$ cat src/rtl/imem_pkg.sv
// -----------------------------------------------------------------------------
// imem_pkg
// Shared types and defaults for the instruction-memory programming controller.
//   imem_state_t : controller FSM states (IDLE, LOAD, RELEASE, ERROR)
//   MEM_BYTES    : default instruction memory size in bytes
//   ADDR_W       : default byte address width, $clog2(MEM_BYTES)
//   LEN_W        : width of the requested load length
//   len_ok()     : true when a requested length fits in the memory (1..mem_bytes)
// -----------------------------------------------------------------------------
package imem_pkg;

  localparam int MEM_BYTES = 128;
  localparam int ADDR_W    = $clog2(MEM_BYTES);
  localparam int LEN_W     = 8;

  typedef enum logic [1:0] {
    IDLE    = 2'd0,
    LOAD    = 2'd1,
    RELEASE = 2'd2,
    ERROR   = 2'd3
  } imem_state_t;

  // A zero-length image is meaningless and anything longer than the memory
  // would wrap onto already-written bytes, so both are rejected up front.
  function automatic logic len_ok(input logic [LEN_W-1:0] len, input int mem_bytes);
    return (len != '0) && (int'(len) <= mem_bytes);
  endfunction

endpackage : imem_pkg

$ cat src/rtl/imem_prog_ctrl_timeout.sv
// -----------------------------------------------------------------------------
// imem_timeout
// Clearable saturating inactivity counter used while an image is streaming in.
// Ports:
//   clk_i     : clock, rising edge
//   rst_i     : synchronous active-high reset
//   clr_i     : clear the count (has priority over inc_i)
//   inc_i     : count one idle cycle
//   expired_o : this idle cycle is the TIMEOUT-th consecutive one; the count
//               reaches TIMEOUT at the coming edge (or is already saturated)
// -----------------------------------------------------------------------------
module imem_timeout #(
  parameter int TIMEOUT = 16
) (
  input  logic clk_i,
  input  logic rst_i,
  input  logic clr_i,
  input  logic inc_i,
  output logic expired_o
);

  localparam int CW = $clog2(TIMEOUT + 1);

  logic [CW-1:0] count_q, count_d;

  always_comb begin
    count_d = count_q;
    if (clr_i) begin
      count_d = '0;
    end else if (inc_i && (count_q != CW'(TIMEOUT))) begin
      count_d = count_q + CW'(1);
    end
  end

  always_ff @(posedge clk_i) begin
    if (rst_i) begin
      count_q <= '0;
    end else begin
      count_q <= count_d;
    end
  end

  // Flag is combinational on the idle cycle itself so the owner can change
  // state at the same edge that ends the final permitted idle cycle.
  assign expired_o = inc_i && !clr_i && (count_d == CW'(TIMEOUT));

endmodule : imem_timeout

$ cat src/rtl/imem_prog_ctrl.sv
// -----------------------------------------------------------------------------
// imem_prog_ctrl
// Reloads the byte-addressed instruction memory from an external byte stream
// while holding the core off the fetch path, then pulses a core reset.
// Ports:
//   CLK, RST             : clock and synchronous active-high reset
//   Prog_Start, Prog_Len : load request and its byte count (sampled on accept)
//   Byte_Valid/Data      : incoming stream byte
//   Byte_Ready           : controller accepts a byte this cycle (LOAD only)
//   Mem_WE/WAddr/WData   : instruction memory byte write port
//   Cpu_Stall            : core holds PC, suppresses writes (LOAD/RELEASE/ERROR)
//   Cpu_Rst              : one-cycle core reset after a completed load
//   Busy                 : load in progress
//   Done                 : one-cycle pulse on successful completion
//   Err                  : one-cycle pulse on a rejected length in IDLE,
//                          level while in ERROR
// -----------------------------------------------------------------------------
module imem_prog_ctrl #(
  parameter int MEM_BYTES = imem_pkg::MEM_BYTES,
  parameter int ADDR_W    = imem_pkg::ADDR_W,
  parameter int TIMEOUT   = 16
) (
  input  logic              CLK,
  input  logic              RST,
  input  logic              Prog_Start,
  input  logic [7:0]        Prog_Len,
  input  logic              Byte_Valid,
  input  logic [7:0]        Byte_Data,
  output logic              Byte_Ready,
  output logic              Mem_WE,
  output logic [ADDR_W-1:0] Mem_WAddr,
  output logic [7:0]        Mem_WData,
  output logic              Cpu_Stall,
  output logic              Cpu_Rst,
  output logic              Busy,
  output logic              Done,
  output logic              Err
);

  import imem_pkg::*;

  // One extra bit so a counter holding MEM_BYTES after the last byte never
  // aliases address 0.
  localparam int CNT_W = ADDR_W + 1;
  localparam int CMP_W = (CNT_W > LEN_W) ? CNT_W : LEN_W;

  imem_state_t      state_q, state_d;
  logic [CNT_W-1:0] byte_cnt_q, byte_cnt_d;
  logic [LEN_W-1:0] len_q, len_d;
  logic             err_pulse_q, err_pulse_d;

  logic handshake;
  logic last_byte;
  logic start_ok;
  logic to_clr;
  logic to_inc;
  logic to_expired;

  assign start_ok  = Prog_Start && len_ok(Prog_Len, MEM_BYTES);

  // Reset outranks a simultaneous byte: nothing is written on a reset edge.
  assign handshake = (state_q == LOAD) && Byte_Valid && !RST;

  // len_q is at least 1 whenever LOAD is active, so len-1 never underflows.
  assign last_byte = (CMP_W'(byte_cnt_q) == (CMP_W'(len_q) - CMP_W'(1)));

  // The inactivity counter only runs inside LOAD and restarts on every byte.
  assign to_clr = (state_q != LOAD) || handshake;
  assign to_inc = (state_q == LOAD) && !handshake;

  imem_timeout #(
    .TIMEOUT (TIMEOUT)
  ) u_timeout (
    .clk_i     (CLK),
    .rst_i     (RST),
    .clr_i     (to_clr),
    .inc_i     (to_inc),
    .expired_o (to_expired)
  );

  // Write port: address straight from the counter so the byte lands on the
  // handshake edge; data is a pass-through of the stream.
  assign Mem_WE    = handshake;
  assign Mem_WAddr = byte_cnt_q[ADDR_W-1:0];
  assign Mem_WData = Byte_Data;

  always_comb begin
    state_d     = state_q;
    byte_cnt_d  = byte_cnt_q;
    len_d       = len_q;
    err_pulse_d = 1'b0;

    Byte_Ready  = 1'b0;
    Cpu_Stall   = 1'b0;
    Cpu_Rst     = 1'b0;
    Busy        = 1'b0;
    Done        = 1'b0;
    Err         = err_pulse_q;

    unique case (state_q)
      IDLE: begin
        if (Prog_Start) begin
          if (start_ok) begin
            len_d      = Prog_Len;
            byte_cnt_d = '0;
            state_d    = LOAD;
          end else begin
            err_pulse_d = 1'b1;
          end
        end
      end

      LOAD: begin
        Byte_Ready = 1'b1;
        Cpu_Stall  = 1'b1;
        Busy       = 1'b1;
        if (handshake) begin
          byte_cnt_d = byte_cnt_q + CNT_W'(1);
          if (last_byte) begin
            state_d = RELEASE;
          end
        end else if (to_expired) begin
          state_d = ERROR;
        end
      end

      RELEASE: begin
        Cpu_Stall = 1'b1;
        Cpu_Rst   = 1'b1;
        Done      = 1'b1;
        state_d   = IDLE;
      end

      ERROR: begin
        // The image is partial, so the core stays stalled until a fresh,
        // valid load replaces it from address 0.
        Cpu_Stall = 1'b1;
        Err       = 1'b1;
        if (start_ok) begin
          len_d      = Prog_Len;
          byte_cnt_d = '0;
          state_d    = LOAD;
        end
      end

      default: begin
        state_d = IDLE;
      end
    endcase
  end

  always_ff @(posedge CLK) begin
    if (RST) begin
      state_q     <= IDLE;
      byte_cnt_q  <= '0;
      len_q       <= '0;
      err_pulse_q <= 1'b0;
    end else begin
      state_q     <= state_d;
      byte_cnt_q  <= byte_cnt_d;
      len_q       <= len_d;
      err_pulse_q <= err_pulse_d;
    end
  end

endmodule : imem_prog_ctrl

$ cat config.mk
export PLATFORM = ihp-sg13g2
export DESIGN_NAME = imem_prog_ctrl
export DESIGN_NICKNAME = d
export VERILOG_FILES = /design/src/rtl/imem_pkg.sv /design/src/rtl/imem_prog_ctrl_timeout.sv /design/src/rtl/imem_prog_ctrl.sv
export SDC_FILE = /design/constraint.sdc
export NUM_CORES = 1
export LEC_CHECK = 0
export ABC_AREA = 1
export BUFFER_PORTS_ARGS = -buffer_cell sg13g2_buf_2
export CORE_ASPECT_RATIO = 1.25
export CORE_MARGIN = 20
export CORE_UTILIZATION = 50
export CTS_CLUSTER_DIAMETER = 120
export DETAILED_ROUTE_END_ITERATION = 8
export PLACE_DENSITY_LB_ADDON = 0.1
export SYNTH_ARGS = -nofsm -noshare
export SYNTH_HDL_FRONTEND = slang
export SYNTH_SLANG_ARGS = --single-unit
export TNS_END_PERCENT = 30
$ cat constraint.sdc
create_clock -name CLK -period 1.85 [get_ports CLK]
set_clock_uncertainty 0.15 [all_clocks]
set_input_delay 0.0925 -clock CLK [delete_from_list [all_inputs] [get_ports CLK]]
set_output_delay 0.0925 -clock CLK [all_outputs]
set_load 0.01 [all_outputs]
**Word level (Yosys, flattened, before mapping)**

Cells that the tools add are included.

- Flip-flop bits (word level): 24
- Input port bits: 20
- Logic and storage cells: 63

- Add/subtract/negate cells: 3
- Magnitude comparators: 1
- Eq/ne operators: 11
- Bitwise gates (word level): 2
- Multiplexer cells: 20
- Reductions and logical operators: 21

Operators with widths:

| cell | number |
|---|---|
| 8-bit 2-to-1 mux | 5 |
| 8-bit one-hot mux with 3 select lines | 1 |
| 8-bit one-hot mux with 2 select lines | 1 |
| 2-bit 2-to-1 mux | 5 |
| 5-bit 2-to-1 mux | 2 |
| 8-bit by 1-bit adder with 8-bit output (second input constant) | 1 |
| 8-bit equality test | 1 |
| 8-bit less-or-equal comparator (second input constant) | 1 |
| 1-bit logical AND | 8 |
| 2-bit one-hot mux with 4 select lines | 1 |
| 8-bit nonzero test | 1 |
| 8-bit by 1-bit subtractor with 8-bit output (second input constant) | 1 |
| 3-bit inequality test (second input constant) | 2 |
| 3-bit AND reduction | 2 |
| 3-bit OR reduction | 2 |
| 5-bit by 1-bit adder with 5-bit output (second input constant) | 1 |
| 5-bit equality test (second input constant) | 1 |
| 1-bit 2-to-1 mux | 5 |
| 5-bit inequality test (second input constant) | 1 |
| 2-bit equality test (second input constant) | 2 |
| 2-bit inequality test (second input constant) | 2 |
| 1-bit zero test | 3 |
| 3-bit nonzero test | 1 |
| 2-bit by 1-bit equality test with 1-bit output (second input constant) | 1 |
| 6 further kinds | 7 |

**Logic depth before layout (Yosys ltp)**

- Word-level depth: 13
- Gate-level depth with buffers: 14
- Depth with buffers taken out: 14

**By module**

A second synthesis with hierarchy kept.

- Cell total of the unflattened synthesis: 230
- Area, all modules: 2854.1 um^2

Modules (own cells, without submodules):

| module | cells an instance | area an instance (um^2) | sequential area each (um^2) | instances |
|---|---|---|---|---|
| imem_prog_ctrl | 188 | 2309.7 | 930.8 | 1 |
| imem_timeout | 42 | 544.3 | 244.9 | 1 |

**Worst setup path before layout**

OpenSTA, ideal clock, no wires.

- Kind: register -> register
- From: register state_q[0]
- To: register len_q[2]
- Arrival time: 1.034 ns
- Setup time: 0.124 ns
- Cell stages (with the launch flop): 12
- Path slack: 0.542 ns
- Required time: 1.576 ns
- Cells stage by stage: dfrbpq_1 inv_2 nor2_2 inv_1 a21oi_2 a21oi_1 nand2_2 nor2_2 inv_2 buf_4 o21ai_1 a21oi_1

- Word-level cells in the longest chain between the ends: 3
- Elaborated cells between the ends (all ways): 6
- Classes of those cells: eq/ne (2); mux (1); reduce/logical (3)

RTL lines:

| item | RTL line | RTL |
|---|---|---|
| start: declaration | imem_prog_ctrl.sv:47 | `imem_state_t state_q, state_d;` |
| start signal: assignment | imem_prog_ctrl.sv:159 | `state_q <= state_d;` |
| 2-bit equality test / 2-bit zero test (equally long branches) | imem_prog_ctrl.sv:100 | `unique case (state_q)` |
| 2-bit nonzero test (no source line) / 2-bit inequality test (equally long branches) | -- |  |
| 2-bit AND reduction (no source line) | -- |  |
| end signal: assignment | imem_prog_ctrl.sv:161 | `len_q <= len_d;` |
| end: declaration | imem_prog_ctrl.sv:49 | `logic [LEN_W-1:0] len_q, len_d;` |

Parallel ways exist; a longest one is shown, timed or not.
A chain may end at the register's enable or synchronous reset.

**Worst setup path after layout**

- From: input port Prog_Len[1]
- To: register len_q[4]

- Word-level cells in the longest chain between the ends: 6
- Elaborated cells between the ends (all ways): 7
- Classes of those cells: order compare (1); mux (3); reduce/logical (3)

RTL lines:

| item | RTL line | RTL |
|---|---|---|
| start: declaration | imem_prog_ctrl.sv:26 | `input logic [7:0] Prog_Len,` |
| 8-bit less-or-equal comparator / 8-bit nonzero test (equally long branches) | imem_pkg.sv:26 | `return (len != '0) && (int'(len) <= mem_bytes);` |
| 1-bit logical AND (*) | imem_pkg.sv:26 |  |
| 1-bit logical AND (*) | imem_prog_ctrl.sv:59 | `assign start_ok = Prog_Start && len_ok(Prog_Len, MEM_BYTES);` |
| 8-bit 2-to-1 mux (*) | -- |  |
| 8-bit 2-to-1 mux | -- |  |
| 8-bit one-hot mux with 2 select lines (*) | -- |  |

Every way passes the cells marked *; elsewhere a longest branch is shown, timed or not. The select of a mux whose other input is x is not followed.

==> impl_metrics.json <==
{
  "crit_path_start_kind": "input pin",
  "slew_viol_final": 0,
  "drtAntennaViolNets": 0,
  "die_w_um": 106,
  "metal2_length_um": 2890,
  "num_antenna_cells": 0,
  "worst_hold_slack_ns": 0.0350,
  "cts.clk_slew.worst_paths_ns": 0.04,
  "slew_headroom_pct": 92.3,
  "numCtsBuffers": 5,
  "power.leakage_nw": 136,
  "worst_pin_slew_ns": 0.192,
  "grt_max_degree": 9,
  "hold_viol": 0,
  "clock.fmax_mhz": 592,
  "dp_hpwl_um": 3830,
  "wl_metal4_um": 90,
  "crit_arrival_ns": 1.61,
  "layout-drive-gt1-share_pct": 17.1,
  "dieHeight_um": 123,
  "yosysWarnings": 1,
  "syn_area_um2": 2730,
  "synth_cell_types": 25,
  "period_share_pct": 91.3,
  "cts-root-buf": "buf_4",
  "ctsHtreeMaxLevel": 2,
  "drv_cap": 0,
  "initial_core_util_pct": 52.3,
  "dieArea_um2": 13000,
  "wl_metal3_um": 1770,
  "clk_path_buf_depth": 2,
  "fin_nets": 280,
  "insertion_delay_ns": 0.19,
  "layout_min_cycle_time_ns": 1.69,
  "gr-usage-all-layers_pct": 5.40,
  "rsz0062_at_grt": "false",
  "clock-sinks": 24,
  "ys_ff_latch": 24,
  "syn-instance-count": 210,
  "dr_total_vias": 1327,
  "power_w": 0.00168,
  "setup_viol": 0,
  "grt_overflow_total": 0,
  "ys_seq_area_share_pct": 43.1,
  "antenna_found_initial": 0,
  "cts_tree": "done",
  "area_delta_synth_final_pct": 19.1,
  "path_class": "in -> reg",
  "postCtsSetupRepairBufs": 0,
  "drc": 0,
  "power_density_nw_per_um2": 516,
  "tns_ns": 0,
  "wl_per_cell_um": 18.4,
  "core_um2": 5220,
  "firstDrtPassIters": 4,
  "grt_pass1_wl_um": 7660,
  "taps": 0,
  "io_buffers": 25,
  "end_kind": "flop",
  "vdd_drop_max_mv": 4.89,
  "required_ns": 1.77,
  "outcome": "complete, no violations",
  "hp-class": "in -> out",
  "fanout_violations": 0,
  "wl_um": 4740,
  "critPathMaxFanout": 8,
  "ioPinCount": 42,
  "avgSynthCellArea_um2": 13.0,
  "rows": 21,
  "avgViaCountPerCell": 5.14,
  "drt_iter0_drc": 55,
  "gp_congestion": 0.483,
  "grt_pass1_vias": 1291
}
## per-stage QoR
stage / utilization [%] / worst slack (ns) / cell area, um2 / cells
final: 62.3 / 0.160 / 3250 / 258
after global routing: 62.3 / 0.0305 / 3250 / 258
after CTS: 62.3 / 0.187 / 3250 / 258
after detailed placement: 57.5 / 0.339 / 3000 / 242
after global placement: 57.5 / 0.348 / 3000 / 242
after floorplan: - / 0.542 / 2900 / 233
## worst max-delay path, stage by stage
cell           delay [ns]
dlygate4sd3_1        0.37
buf_2                0.09
nor4_2               0.13
nand2_1              0.10
nand2_1              0.06
nand2_2              0.06
nand2_1              0.05
nand2_2              0.10
nor2_2               0.17
inv_2                0.08
buf_1                0.14
o21ai_1              0.11
a21oi_1              0.05
## cells in the final DEF, fill, tap and decap left out, types with 2 or more instances in the layout
| master | instances |
|---|---|
| inv_2 | 3 |
| nand3_1 | 7 |
| nand2_2 | 3 |
| buf_4 | 5 |
| tiehi | 24 |
| nor4_1 | 2 |
| nor3_1 | 7 |
| a21oi_1 | 18 |
| nand4_1 | 3 |
| xnor2_1 | 7 |
| nand3b_1 | 3 |
| buf_1 | 3 |
| nor2_1 | 17 |
| inv_1 | 25 |
| o21ai_1 | 14 |
| dfrbpq_1 | 24 |
| nand2_1 | 43 |
| nor2b_1 | 3 |
| nor2_2 | 5 |
| dlygate4sd3_1 | 11 |
| buf_2 | 25 |
## cells by family after synthesis
logic type | Yosys count | synth area share (%)
xor+xnor | 7 | 3.72
other cells | 1 | 0.266
simple gates | 96 | 29.8
buf+inv | 47 | 11.1
flops | 24 | 43.1
compound gates | 35 | 12.0
## where the power goes
group | switching, W | internal (W) | total [W]
Sequential | 0.0000489 | 0.000830 | 0.000879
Clock | 0.000104 | 0.0000996 | 0.000204
Combinational | 0.000358 | 0.000237 | 0.000595
## sequential cells by signal, indices dropped and copies added, names as in the netlist
name and count:
state_q 2, len_q 8, byte_cnt_q 8, u_timeout.count_q 5
err_pulse_q 1
## what timing repair did
action,in CTS,in global routing
endpoints found under the setup margin,0,0
hold buffers,11,0
resized for setup,0,0
hold endpoints to repair,15,0
## layout make-up
cell class / instances / area [um2]
fillers: 293 / 1970
clock buffers: 5 / 72.6
flip-flops and latches: 24 / 1180
repair buffers: 39 / 428
multi-input cells: 138 / 1240
inverters: 28 / 158
tie cells: 24 / 174
## cell usage after synthesis
cell type   n  area, um2
nand3b_1    3       38.1
xnor2_1     7        102
a21oi_1    18        163
nand2b_1    1       9.07
tiehi       1       7.26
nor4_2      1       21.8
inv_1      25        136
inv_2       3       21.8
nor2b_1     3       27.2
a21o_1      1       12.7
nor2_1     17        123
nand2_2     3       32.7
buf_1      18        131
dfrbpq_1   24       1180
a22oi_1     1       10.8
a21oi_2     1       14.5
buf_4       1       14.5
nor3_1      7       63.5
nand2b_2    1       14.5
nand4_1     3       32.7
nand2_1    43        312
nor4_1      2       21.8
nor2_2      5       54.4
nand3_1     7       63.5
o21ai_1    14        127
## layer usage
layer | GRT usage [%] | up-vias | part of all wire (%)
Metal3 | 7.64 | 17 | 37
Metal1 | - | 753 | -
Metal2 | 14.6 | 557 | 61
Metal5 | 0 | - | 0
Metal4 | 0.109 | 0 | 1.9
## worst paths after layout
kind	startpoint	endpoint	slack (ns)	cells past startpoint
min	Byte_Data[4]	Mem_WData[4]	0.04	0
min reg2reg	u_timeout.count_q[0]	u_timeout.count_q[0]	0.12	1
max reg2reg	len_q[1]	state_q[1]	0.36	11
max	Prog_Len[1]	len_q[4]	0.16	13
Note: power is estimated with default switching activity, not from simulation.
